File: config.mk
export PLATFORM = ihp-sg13g2
export DESIGN_NAME = control_multi
export DESIGN_NICKNAME = d
export VERILOG_FILES = /design/src/rtl/control_multi_pkg.sv /design/src/rtl/control_multi_out.sv /design/src/rtl/control_multi.sv
export SDC_FILE = /design/constraint.sdc
export NUM_CORES = 1
export LEC_CHECK = 0
export ABC_AREA = 1
export BUFFER_PORTS_ARGS = -buffer_cell sg13g2_buf_2
export CAP_MARGIN = 20
export CORE_AREA = 22 22 85 88
export DETAILED_ROUTE_END_ITERATION = 12
export DIE_AREA = 0 0 107 110
export PLACE_DENSITY = 0.67
export SETUP_SLACK_MARGIN = 0.3
export SYNTH_ARGS = -nofsm -noshare
export SYNTH_HDL_FRONTEND = slang
export SYNTH_SLANG_ARGS = --single-unit
File: constraint.sdc
create_clock -name clk -period 1.9 [get_ports clk]
set_input_delay 0.285 -clock clk [delete_from_list [all_inputs] [get_ports clk]]
set_output_delay 0.285 -clock clk [all_outputs]
set_load 0.02 [all_outputs]
File: src/rtl/control_multi_pkg.sv
// Shared controller definitions: opcodes, state codes, mux selects, strobe bundle.
package control_multi_pkg;

    localparam int unsigned INSTR_W = 32;
    localparam int unsigned OP_W    = 6;
    localparam int unsigned FUNCT_W = 6;
    localparam int unsigned STATE_W = 4;
    localparam int unsigned SEL_W   = 2;

    // Opcodes (instr[31:26])
    localparam logic [OP_W-1:0] R_FORMAT = 6'd0;
    localparam logic [OP_W-1:0] J        = 6'd2;
    localparam logic [OP_W-1:0] BEQ      = 6'd4;
    localparam logic [OP_W-1:0] BGTZ     = 6'd7;
    localparam logic [OP_W-1:0] ADDIU    = 6'd9;
    localparam logic [OP_W-1:0] LW       = 6'd35;
    localparam logic [OP_W-1:0] SW       = 6'd43;

    // Shift functs that take the shift amount from the immediate path
    localparam logic [FUNCT_W-1:0] FN_SLL = 6'd0;
    localparam logic [FUNCT_W-1:0] FN_SRL = 6'd2;

    // ALU-control class
    localparam logic [SEL_W-1:0] ALUOP_ADD   = 2'b00;
    localparam logic [SEL_W-1:0] ALUOP_SUB   = 2'b01;
    localparam logic [SEL_W-1:0] ALUOP_FUNCT = 2'b10;

    // ALU B-operand select
    localparam logic [SEL_W-1:0] SRCB_REG   = 2'b00;
    localparam logic [SEL_W-1:0] SRCB_FOUR  = 2'b01;
    localparam logic [SEL_W-1:0] SRCB_IMM   = 2'b10;
    localparam logic [SEL_W-1:0] SRCB_BROFF = 2'b11;

    // Next-PC select
    localparam logic [SEL_W-1:0] PCSRC_ALU    = 2'b00;
    localparam logic [SEL_W-1:0] PCSRC_ALUOUT = 2'b01;
    localparam logic [SEL_W-1:0] PCSRC_JUMP   = 2'b10;

    typedef enum logic [STATE_W-1:0] {
        S_FETCH  = 4'd0,
        S_DECODE = 4'd1,
        S_MEMADR = 4'd2,
        S_MEMRD  = 4'd3,
        S_MEMWB  = 4'd4,
        S_MEMWR  = 4'd5,
        S_EXEC   = 4'd6,
        S_RWB    = 4'd7,
        S_BRANCH = 4'd8,
        S_JUMP   = 4'd9,
        S_ADDIEX = 4'd10,
        S_ADDIWB = 4'd11
    } state_e;

    // Datapath strobes and selects produced by the output decoder
    typedef struct packed {
        logic             pc_write;
        logic             pc_write_cond;
        logic             i_or_d;
        logic             mem_read;
        logic             mem_write;
        logic             ir_write;
        logic             mem_to_reg;
        logic             reg_dst;
        logic             reg_write;
        logic             alu_src_a;
        logic             shamt;
        logic [SEL_W-1:0] pc_source;
        logic [SEL_W-1:0] alu_src_b;
        logic [SEL_W-1:0] alu_op;
    } ctrl_t;

    function automatic logic is_shift(input logic [FUNCT_W-1:0] funct);
        return (funct == FN_SLL) || (funct == FN_SRL);
    endfunction

endpackage

File: src/rtl/control_multi_out.sv
// Output decoder: strobes from current state, with mem_ready and shift-funct terms.
module control_multi_out
    import control_multi_pkg::*;
(
    input  state_e             state,
    input  logic [FUNCT_W-1:0] funct,
    input  logic               mem_ready,
    output ctrl_t              ctrl
);

    // Decode strobes; everything not named for a state stays 0
    always_comb begin
        ctrl = '0;
        case (state)
            S_FETCH: begin
                ctrl.mem_read  = 1'b1;
                ctrl.i_or_d    = 1'b0;
                ctrl.alu_src_a = 1'b0;
                ctrl.alu_src_b = SRCB_FOUR;
                ctrl.alu_op    = ALUOP_ADD;
                ctrl.pc_source = PCSRC_ALU;
                ctrl.ir_write  = mem_ready;
                ctrl.pc_write  = mem_ready;
            end
            S_DECODE: begin
                ctrl.alu_src_a = 1'b0;
                ctrl.alu_src_b = SRCB_BROFF;
                ctrl.alu_op    = ALUOP_ADD;
            end
            S_MEMADR, S_ADDIEX: begin
                ctrl.alu_src_a = 1'b1;
                ctrl.alu_src_b = SRCB_IMM;
                ctrl.alu_op    = ALUOP_ADD;
            end
            S_MEMRD: begin
                ctrl.mem_read = 1'b1;
                ctrl.i_or_d   = 1'b1;
            end
            S_MEMWR: begin
                ctrl.mem_write = 1'b1;
                ctrl.i_or_d    = 1'b1;
            end
            S_MEMWB: begin
                ctrl.reg_dst    = 1'b0;
                ctrl.mem_to_reg = 1'b1;
                ctrl.reg_write  = 1'b1;
            end
            S_EXEC: begin
                ctrl.alu_src_a = 1'b1;
                ctrl.alu_op    = ALUOP_FUNCT;
                ctrl.alu_src_b = is_shift(funct) ? SRCB_IMM : SRCB_REG;
                ctrl.shamt     = is_shift(funct);
            end
            S_RWB: begin
                ctrl.reg_dst    = 1'b1;
                ctrl.mem_to_reg = 1'b0;
                ctrl.reg_write  = 1'b1;
                ctrl.shamt      = is_shift(funct);
            end
            S_BRANCH: begin
                ctrl.alu_src_a     = 1'b1;
                ctrl.alu_src_b     = SRCB_REG;
                ctrl.alu_op        = ALUOP_SUB;
                ctrl.pc_write_cond = 1'b1;
                ctrl.pc_source     = PCSRC_ALUOUT;
            end
            S_JUMP: begin
                ctrl.pc_write  = 1'b1;
                ctrl.pc_source = PCSRC_JUMP;
            end
            S_ADDIWB: begin
                ctrl.reg_dst    = 1'b0;
                ctrl.mem_to_reg = 1'b0;
                ctrl.reg_write  = 1'b1;
            end
            default: ;
        endcase
    end

endmodule

File: src/rtl/control_multi.sv
// Multi-cycle MIPS-style controller: state register, next-state logic, output decoder.
module control_multi
    import control_multi_pkg::*;
(
    input  logic               clk,
    input  logic               rst_n,
    input  logic [INSTR_W-1:0] instr,
    input  logic               mem_ready,
    output logic               PCWrite,
    output logic               PCWriteCond,
    output logic               IorD,
    output logic               MemRead,
    output logic               MemWrite,
    output logic               IRWrite,
    output logic               MemtoReg,
    output logic               RegDst,
    output logic               RegWrite,
    output logic               ALUSrcA,
    output logic               Shamt,
    output logic               Illegal,
    output logic [SEL_W-1:0]   PCSource,
    output logic [SEL_W-1:0]   ALUSrcB,
    output logic [SEL_W-1:0]   ALUOp,
    output logic [STATE_W-1:0] state
);

    state_e            state_q;
    state_e            state_d;
    logic              illegal_c;
    logic              ready_gated_c;
    ctrl_t             ctrl;
    logic [OP_W-1:0]   opcode;

    assign opcode = instr[31:26];

    // State register; reset lands in FETCH immediately
    always_ff @(posedge clk or negedge rst_n) begin
        if (!rst_n) begin
            state_q <= S_FETCH;
        end else begin
            state_q <= state_d;
        end
    end

    // Next-state selection and single-cycle Illegal flag in DECODE
    always_comb begin
        state_d   = S_FETCH;
        illegal_c = 1'b0;
        case (state_q)
            S_FETCH:  state_d = mem_ready ? S_DECODE : S_FETCH;
            S_DECODE: begin
                case (opcode)
                    R_FORMAT: state_d = (instr == '0) ? S_FETCH : S_EXEC;
                    LW, SW:   state_d = S_MEMADR;
                    BEQ, BGTZ: state_d = S_BRANCH;
                    J:        state_d = S_JUMP;
                    ADDIU:    state_d = S_ADDIEX;
                    default: begin
                        state_d   = S_FETCH;
                        illegal_c = 1'b1;
                    end
                endcase
            end
            S_MEMADR: state_d = (opcode == LW) ? S_MEMRD : S_MEMWR;
            S_MEMRD:  state_d = mem_ready ? S_MEMWB : S_MEMRD;
            S_MEMWR:  state_d = mem_ready ? S_FETCH : S_MEMWR;
            S_EXEC:   state_d = S_RWB;
            S_ADDIEX: state_d = S_ADDIWB;
            default:  state_d = S_FETCH;
        endcase
    end

    // While reset is held the FETCH strobes must not see mem_ready
    assign ready_gated_c = mem_ready & rst_n;

    control_multi_out u_out (
        .state     (state_q),
        .funct     (instr[FUNCT_W-1:0]),
        .mem_ready (ready_gated_c),
        .ctrl      (ctrl)
    );

    assign PCWrite     = ctrl.pc_write;
    assign PCWriteCond = ctrl.pc_write_cond;
    assign IorD        = ctrl.i_or_d;
    assign MemRead     = ctrl.mem_read;
    assign MemWrite    = ctrl.mem_write;
    assign IRWrite     = ctrl.ir_write;
    assign MemtoReg    = ctrl.mem_to_reg;
    assign RegDst      = ctrl.reg_dst;
    assign RegWrite    = ctrl.reg_write;
    assign ALUSrcA     = ctrl.alu_src_a;
    assign Shamt       = ctrl.shamt;
    assign PCSource    = ctrl.pc_source;
    assign ALUSrcB     = ctrl.alu_src_b;
    assign ALUOp       = ctrl.alu_op;
    assign Illegal     = illegal_c;
    assign state       = STATE_W'(state_q);

endmodule

==> results of run 1 <==
## cell type report
class	instances	area, um2
Sequential cell	4	196
Timing Repair Buffer	56	508
Inverter	26	151
Multi-Input combinational cell	94	764
Fill cell	319	2400
Clock buffer	3	27.2
## kinds of logic (layout without fill, tap and decap cells)
kind of cell | Yosys count | count (layout) | synth area share
buffers and inverters | 28 | 85 | 0.147
flip-flops | 4 | 4 | 0.174
AND/OR/NAND/NOR | 89 | 89 | 0.637
AO/OA/AOI/OAI | 5 | 5 | 0.0419
## worst paths after layout
kind,from,slack (ns),endpoint
setup / recovery,state[2],0.60,ALUSrcA
hold / removal,rst_n,0.35,state[0]
setup reg to reg,state[1],1.00,state[1]
hold reg to reg,state[3],0.37,state[3]
max in group asynchronous,rst_n,1.53,state[3]
min in group clk,state[3],0.37,state[3]
## metrics by stage
stage	cells	area, um2
finish	183	1650
global route	183	1650
CTS	183	1650
detailed placement	180	1620
global placement	180	1620
floorplan	126	1120
## report_power, final
part	switching (W)	total (W)	internal, W
registers	0.00000579	0.000128	0.000122
clock network	0.0000192	0.0000500	0.0000307
logic	0.0000654	0.000119	0.0000535
## layer usage
| layer | track usage | share of wire | vias to the layer above |
|---|---|---|---|
| Metal1 | - | - | 494 |
| Metal2 | 0.117 | 0.56 | 351 |
| Metal3 | 0.0637 | 0.43 | 2 |
| Metal4 | 0 | 0.0028 | 0 |
| Metal5 | 0 | 0 | - |
## cell usage after synthesis
library cell and instances:
nor2_2 2, buf_1 2, or2_1 1, nand4_1 1
dfrbpq_1 4, nor2_1 30, inv_1 23, nand2b_1 5
o21ai_1 1, or3_2 1, inv_2 2, a21oi_1 3
nor3_1 6, nand2_1 28, nand3_1 11, inv_4 1
a22oi_1 1, nor2b_2 1, nor2b_1 3
==> run summary, run 1 <==
Cells after Synth - 126
Initial Utilization - 0.278
NumNets Final - 220
Min-delay worst type - in2async
Tot Pwr - 0.000296 W
CP max stage delay - 0.21 ns
Max-Cap Viols - 0
CTS tree - done
Worst-path cell chain - inv_1 > nand2_1 > nor3_1 > or3_2 > buf_2
DRT Metal2 WL - 2010 um
Metal3 wire len - 1550 um
Core region area - 4040 um2
Largest net degree at the start of global routing - 9
Mean area per synthesized cell - 8.93 um2
Ranking of synthesized cells by area - nor2_1, nand2_1, dfrbpq_1
Clock net sink count - 4
Ys Warns - 1
Io pins - 57
Peak Freq - 771 MHz
Worst hold slack - 0.353 ns
RSZ-0062 raised after global routing - false
DR WL/cell - 19.5 um
Lkg Pwr - 147 nW
Initial antenna violation count - 0
First-pass GRT wire length - 5640 um
Initial DRC Count - 24
Critical Path Start Type - flop
WS Path Type - reg2out
Hold_buf cts - 0
Most frequent cells in the layout - buf_2, nor2_1, nand2_1
IO Port Bufs - 56
Buf+Inv Stages, Crit Path - 2
CTS buffer count - 3
Largest register FFs - 4
Final hold vios - 0
FF-to-FF path depth - 8
Clock latency on the worst-skew pair - 0.13 ns
Register bit count reported by yosys - 4
Syn Nets - 161
DRC Markers - 0
Gr usage total - 0.0438
Endpoints failing setup - 0
Vias - 847
Slew HR - 0.916
Critical path peak fanout - 4
Worst-margin pin slew - 0.210 ns
Post-DP HPWL - 3260 um
Post-layout util - 0.407
DP Worst Slack - 0.735 ns
Antenna cells - 0
N_taps - 0
Die Span X - 107 um
Mapped cell area - 1120 um2
Pins over their fanout limit - 0
Total grt overflow - 0
Post-CTS sizing - 0
Top-area cell type share of the netlist area - 0.194
Die Y - 110 um
Clock Path Buffers - 2
Netlist cell types - 19
Final WS setup - 0.603 ns
Worst IR drop on VDD - 0.802 mV
Slowest stage cell, crit path - nor3_1
First-pass detailed-route iteration total - 4
Metal4 wire len - 10 um
Number of global-route vias before repair - 875
Largest delay share family, worst path - simple AND/OR/NAND/NOR gates
Layout area overhead - 46.3%
Required time worst endpoint - 1.62 ns
Die Area - 11800 um2
Setup crit end kind - primary output
Crit path time final - 1.30 ns
CTS clk-pin slew, worst paths - 0.03 ns
Register area share after synthesis - 0.174
Setup tns final - 0 ns
Post-route antenna net violation count - 0
Final Cycle Share - 0.683
Final Skew - 0.00175 ns
CP Depth - 5
Routability congestion estimate - 0.507
Row count - 17
Max Transition Viols Final - 0
H-tree depth - 1
Total Routed Length - 3580 um
Share of layout cells above drive strength 1 - 0.361
Vias per cell - 4.63
Status - complete, no violations
Cell taking the most area after synthesis - nor2_1
Postcts setup bufs - 0
Pwr dens - 180 nW/um2
Clock root buffer - buf_2
Critical path arrival - 1.01 ns
Most common cell after layout, fill and taps aside - buf_2
No activity file was read; power rests on OpenSTA's default activity.
==> run 2, diff against run 1 <==
--- a/config.mk
+++ b/config.mk
@@ -11,7 +11,7 @@
 export CORE_AREA = 22 22 85 88
 export DETAILED_ROUTE_END_ITERATION = 12
 export DIE_AREA = 0 0 107 110
-export PLACE_DENSITY = 0.67
+export PLACE_DENSITY = 0.69
 export SETUP_SLACK_MARGIN = 0.3
 export SYNTH_ARGS = -nofsm -noshare
 export SYNTH_HDL_FRONTEND = slang
==> constraint.sdc (replaced) <==
create_clock -name clk -period 1.1 [get_ports clk]
set_input_delay 0.165 -clock clk [delete_from_list [all_inputs] [get_ports clk]]
set_output_delay 0.165 -clock clk [all_outputs]
set_load 0.02 [all_outputs]
==> run summary, run 2 (synthesis gave the netlist of run 1 again) <==
Status - complete, no violations
Routability congestion estimate - 0.503 (-0.85%)
Max Transition Viols Final - 0 (unchanged)
Final Skew - 0.0000313 ns (-0.00172 ns)
Number of global-route vias before repair - 956 (+9.3%)
Setup tns final - 0 ns (unchanged)
Worst IR drop on VDD - 5.42 mV (+580%)
CTS tree - done
Worst-margin pin slew - 0.194 ns (-0.0166 ns)
WS Path Type - reg2out
Die Y - 110 um (unchanged)
Clock root buffer - buf_2
Initial antenna violation count - 0 (unchanged)
Total Routed Length - 4300 um (+20%)
Pins over their fanout limit - 0 (unchanged)
Share of layout cells above drive strength 1 - 0.530 (+0.169)
Total grt overflow - 0 (unchanged)
Slew HR - 0.923 (+0.00663)
Initial Utilization - 0.278 (unchanged)
First-pass GRT wire length - 6110 um (+8.3%)
CP startpoint - state[2]
Worst hold slack - 0.234 ns (-0.119 ns)
First-pass detailed-route iteration total - 4 (unchanged)
Most common cell after layout, fill and taps aside - buf_2
Non-Filler Instances - 219 (+20%)
Post-DP HPWL - 3270 um (+0.22%)
Critical path arrival - 0.91 ns (-0.10 ns)
Die Span X - 107 um (unchanged)
Layout area overhead - 99.8%
Clock Path Buffers - 2 (unchanged)
Area occupied by multi-input gates - 889 um2 (+16%)
RSZ-0062 raised after global routing - true
Max-Cap Viols - 0 (unchanged)
Reg2reg start - state[2]
Endpoints failing setup - 0 (unchanged)
Clock net sink count - 4 (unchanged)
FILL cells - 249 (-22%)
Min-delay worst type - in2async
Die Area - 11800 um2 (unchanged)
Row count - 17 (unchanged)
Pwr dens - 282 nW/um2 (+57%)
Initial DRC Count - 83 (+250%)
Core region area - 4040 um2 (unchanged)
IO Port Bufs - 56 (unchanged)
Final hold vios - 0 (unchanged)
Critical path peak fanout - 3 (-1)
Crit path time final - 1.07 ns
Seq. cell area - 203 um2 (+3.7%)
Largest register FFs - 4 (unchanged)
Post-route antenna net violation count - 0 (unchanged)
NumNets Final - 256 (+16%)
Hold_buf cts - 0 (unchanged)
Cells after DPL - 180 (unchanged)
CTS buffer count - 3 (unchanged)
CTS clk-pin slew, worst paths - 0.03 ns (about the same)
DRC Markers - 0 (unchanged)
Lkg Pwr - 130 nW (-12%)
Io pins - 57 (unchanged)
Peak Freq - 934 MHz
Gr usage total - 0.0481 (+0.00431)
Critical Path Start Type - flop
Clock latency on the worst-skew pair - 0.13 ns (about the same)
H-tree depth - 1 (unchanged)
Vias per cell - 4.59 (-0.75%)
Vias - 1006 (+19%)
Final Cycle Share - 0.973
N_taps - 0 (unchanged)
Largest net degree at the start of global routing - 6 (-3)
Setup crit end kind - primary output
DR WL/cell - 19.6 um (+0.43%)
Most frequent cells in the layout - buf_2, buf_1, nor2_1
Antenna cells - 0 (unchanged)
Required time worst endpoint - 0.94 ns (-0.68 ns)
## run 2: cell count changes in the layout (fill, tap and decap cells not counted), sizes merged
cell / change
buf: +36
## run 2: final cells by class
class,count,area share
clock buffers,3,0.0121
multi-input cells,94,0.395
flip-flops and latches,4,0.0904
repair buffers,92,0.428
inverters,26,0.0743
## run 2: worst paths after layout
kind	slack [ns]	depth (start not counted)	endpoint
max in group asynchronous	0.85	1	state[3]
worst max-delay path	0.03	7	PCWrite
worst min register to register	0.44	3	state[3]
min in group clk	0.34	5	state[2]
worst min-delay path	0.23	1	state[0]
worst max register to register	0.17	10	state[1]
## run 2: timing repair
action / 4_1_cts / 5_1_grt
setup buffers: 24 / 12
resized for setup: 27 / 25
pin swaps: 13 / 10
cloned: 0 / 0
endpoints found under the setup margin: 22 / 21
## run 2: through the flow
stage	util	power, W	worst slack [ns]	area, um2
final	0.556	0.000634	0.0297	2250
after global placement	0.409	0.000438	0.0922	1650
after floorplan	-	0.000336	0.0634	1160
after detailed placement	0.409	0.000439	0.0983	1650
after global routing	0.556	0.000669	-0.0306	2250
after CTS	0.501	0.000575	0.0615	2020
## run 2: layer usage
metal   track usage  vias up  wire length [um]
Metal3       0.0634       24              1570
Metal1            -      571                 -
Metal4            0        0               110
Metal5            0        -                 0
Metal2        0.137      411              2620
## run 2: worst max-delay path, stage by stage, from the launching register on
cell and delay, ns:
dfrbpq_2 0.19, nor2_2 0.09, inv_2 0.05, nor2_2 0.07, nand3_1 0.11, nor2b_2 0.09, or2_1 0.11, buf_8 0.08
## run 2: report_power, final
group / switching, W / internal [W]
Combinational: 0.000159 / 0.000167
Clock: 0.0000334 / 0.0000531
Sequential: 0.00000763 / 0.000213
Total: 0.000200 / 0.000433
==> run 3, diff against run 2 <==
--- a/config.mk
+++ b/config.mk
@@ -11,8 +11,9 @@
 export CORE_AREA = 22 22 85 88
 export DETAILED_ROUTE_END_ITERATION = 12
 export DIE_AREA = 0 0 107 110
-export PLACE_DENSITY = 0.69
+export PLACE_DENSITY = 0.74
 export SETUP_SLACK_MARGIN = 0.3
 export SYNTH_ARGS = -nofsm -noshare
 export SYNTH_HDL_FRONTEND = slang
+export SYNTH_HIERARCHICAL = 1
 export SYNTH_SLANG_ARGS = --single-unit
==> run summary, run 3 <==
Io pins - 57 (unchanged)
Largest net degree at the start of global routing - 7 (+1)
Critical path peak fanout - 6 (+3)
Setup tns final - 0 ns (unchanged)
Max Transition Viols Final - 0 (unchanged)
DR WL/cell - 18.9 um (-3.8%)
Sequential power share - 0.361 (+0.013)
Clock net sink count - 4 (unchanged)
Final Cycle Share - 0.923 (-0.0497)
Worst hold slack - 0.241 ns (+0.00637 ns)
Total Routed Length - 4380 um (+1.9%)
Number of global-route vias before repair - 1036 (+8.4%)
Design area - 2300 um2 (+2.3%)
Clock Path Buffers - 2 (unchanged)
Clk network pwr share - 0.144 (+0.007)
Seq. cell area - 203 um2 (unchanged)
Final hold vios - 0 (unchanged)
Setup crit end kind - primary output
Antenna cells - 0 (unchanged)
Switch Pwr - 0.000189 W (-5.5%)
Initial Utilization - 0.320 (+0.0418)
Pins over their fanout limit - 0 (unchanged)
CTS buffer count - 3 (unchanged)
Area occupied by multi-input gates - 967 um2 (+8.8%)
Mapped cell area - 1290 um2 (+15%)
Netlist cell types - 18 (-1)
Required time worst endpoint - 0.94 ns (about the same)
Register bit count reported by yosys - 4 (unchanged)
Ys Warns - 4 (+3)
FILL cells - 260 (+4.4%)
Ranking of synthesized cells by area - nor2_1, nand2_1, dfrbpq_1
Worst-margin pin slew - 0.164 ns (-0.0300 ns)
Gr usage total - 0.0497 (+0.00162)
Vias per cell - 4.55 (-0.91%)
Row count - 17 (unchanged)
Routability congestion estimate - 0.524 (+4.2%)
Endpoints failing setup - 0 (unchanged)
Min-delay worst type - in2async
Cell Int Power - 0.000419 W (-3.4%)
CTS tree - done
Cells after Synth - 145 (+15%)
Final Skew - 0.000385 ns (+0.000354 ns)
Combinational share of power - 0.495 (-0.020)
Dpl cell area - 1810 um2 (+9.8%)
Layout area overhead - 77.8%
IO Port Bufs - 56 (unchanged)
Hold_buf cts - 0 (unchanged)
Non-Filler Instances - 232 (+5.9%)
Lkg Pwr - 122 nW (-5.6%)
Vias - 1056 (+5.0%)
Final WS setup - 0.0844 ns (+0.0547 ns)
Register area share after synthesis - 0.151 (-0.0227)
Core region area - 4040 um2 (unchanged)
Cell taking the most area after synthesis - nor2_1
Post-DP HPWL - 3410 um (+4.4%)
Top-area cell type share of the netlist area - 0.196 (+0.00280)
Most common cell after layout, fill and taps aside - buf_2
Crit path time final - 1.02 ns (-0.0547 ns)
Initial antenna violation count - 0 (unchanged)
Clock latency on the worst-skew pair - 0.14 ns (about the same)
Critical Path Start Type - flop
Worst IR drop on VDD - 5.04 mV (-7.2%)
Peak Freq - 985 MHz (+5.4%)
Initial DRC Count - 44 (-47%)
Syn Nets - 180 (+12%)
Max-Cap Viols - 0 (unchanged)
Mean area per synthesized cell - 8.92 um2 (about the same)
Dominant synthesized flop cell - dfrbpq_1
NumNets Final - 269 (+5.1%)
Cells after DPL - 201 (+12%)
RSZ-0062 raised after global routing - true
DRC Markers - 0 (unchanged)
Critical path arrival - 0.85 ns (-0.06 ns)
Largest register FFs - 4 (unchanged)
CTS clk-pin slew, worst paths - 0.03 ns (about the same)
Metal4 wire len - 34 um (-69%)
Metal3 wire len - 1590 um (+1.6%)
DP Worst Slack - 0.148 ns (+0.0494 ns)
H-tree depth - 1 (unchanged)
Most frequent cells in the layout - buf_2, nor2_1, nand2_1
Slew HR - 0.935 (+0.0120)
Count leader, synth - nor2_1
First-pass GRT wire length - 6330 um (+3.5%)
First-pass detailed-route iteration total - 4 (unchanged)
Total grt overflow - 0 (unchanged)
Post-route antenna net violation count - 0 (unchanged)
WS Path Type - reg2out
Clock root buffer - buf_2
Die Span X - 107 um (unchanged)
DRT Metal2 WL - 2760 um (+5.2%)
Pwr dens - 264 nW/um2 (-6.3%)
Die Area - 11800 um2 (unchanged)
Die Y - 110 um (unchanged)
Switching Fraction - 0.311 (-0.00479)
Synth top cells by count - nor2_1, nand2_1, inv_1, nand3_1, nand2b_1
N_taps - 0 (unchanged)
Status - complete, no violations
Share of layout cells above drive strength 1 - 0.440 (-0.0900)
## run 3: final cells by class
cell class	count	share of cell area
clock buffers	3	0.0118
inverters	26	0.0789
multi-input cells	113	0.420
flip-flops and latches	4	0.0883
repair buffers	86	0.401
## run 3: path summary, 6_finish.rpt
kind | from | cells after the start | slack, ns | end
hold / removal | rst_n | 1 | 0.24 | state[1]
setup reg to reg | state[0] | 9 | 0.16 | state[1]
min in group clk | instr[29] | 5 | 0.35 | state[2]
max in group asynchronous | rst_n | 1 | 0.84 | state[3]
setup / recovery | state[3] | 7 | 0.08 | ALUSrcB[1]
hold reg to reg | state[3] | 4 | 0.49 | state[3]
## run 3: critical path: stages (launching register included)
cell	delay, ns
dfrbpq_2	0.21
buf_8	0.09
inv_8	0.02
nand2_2	0.09
nor2_2	0.10
nand2_1	0.06
nand2_1	0.05
buf_2	0.10
## run 3: power by group through the flow
stage                     clock network [W]  registers [W]  logic [W]
after CTS                         0.0000891       0.000218   0.000263
after global placement                    0       0.000225   0.000212
after detailed placement                  0       0.000225   0.000213
final                             0.0000874       0.000219   0.000301
after global routing              0.0000982       0.000220   0.000324
after floorplan                           0       0.000230   0.000108
## run 3: routing by layer
metal	track usage	vias to the layer above	share of wire
Metal3	0.0624	13	0.36
Metal2	0.146	430	0.63
Metal1	-	613	-
Metal4	0	0	0.0078
Metal5	0	-	0
## run 3: per-stage QoR
step            util  power [W]
4_1_cts        0.527   0.000570
2_1_floorplan      -   0.000338
3_3_place_gp   0.449   0.000437
5_1_grt        0.569   0.000642
3_5_place_dp   0.449   0.000438
6_report       0.569   0.000608
## run 3: cells by family (layout without fill, tap and decap cells)
kind of cell | Yosys count | in the layout | synth area share
simple gates | 108 | 108 | 0.682
compound gates | 5 | 5 | 0.0351
buf+inv | 28 | 115 | 0.132
flops | 4 | 4 | 0.151
## run 3: timing repair
item,CTS,global route
setup buffers,22,6
gates cloned,0,0
resized for setup,19,18
pin swaps,12,7
endpoints found under the setup margin,20,22
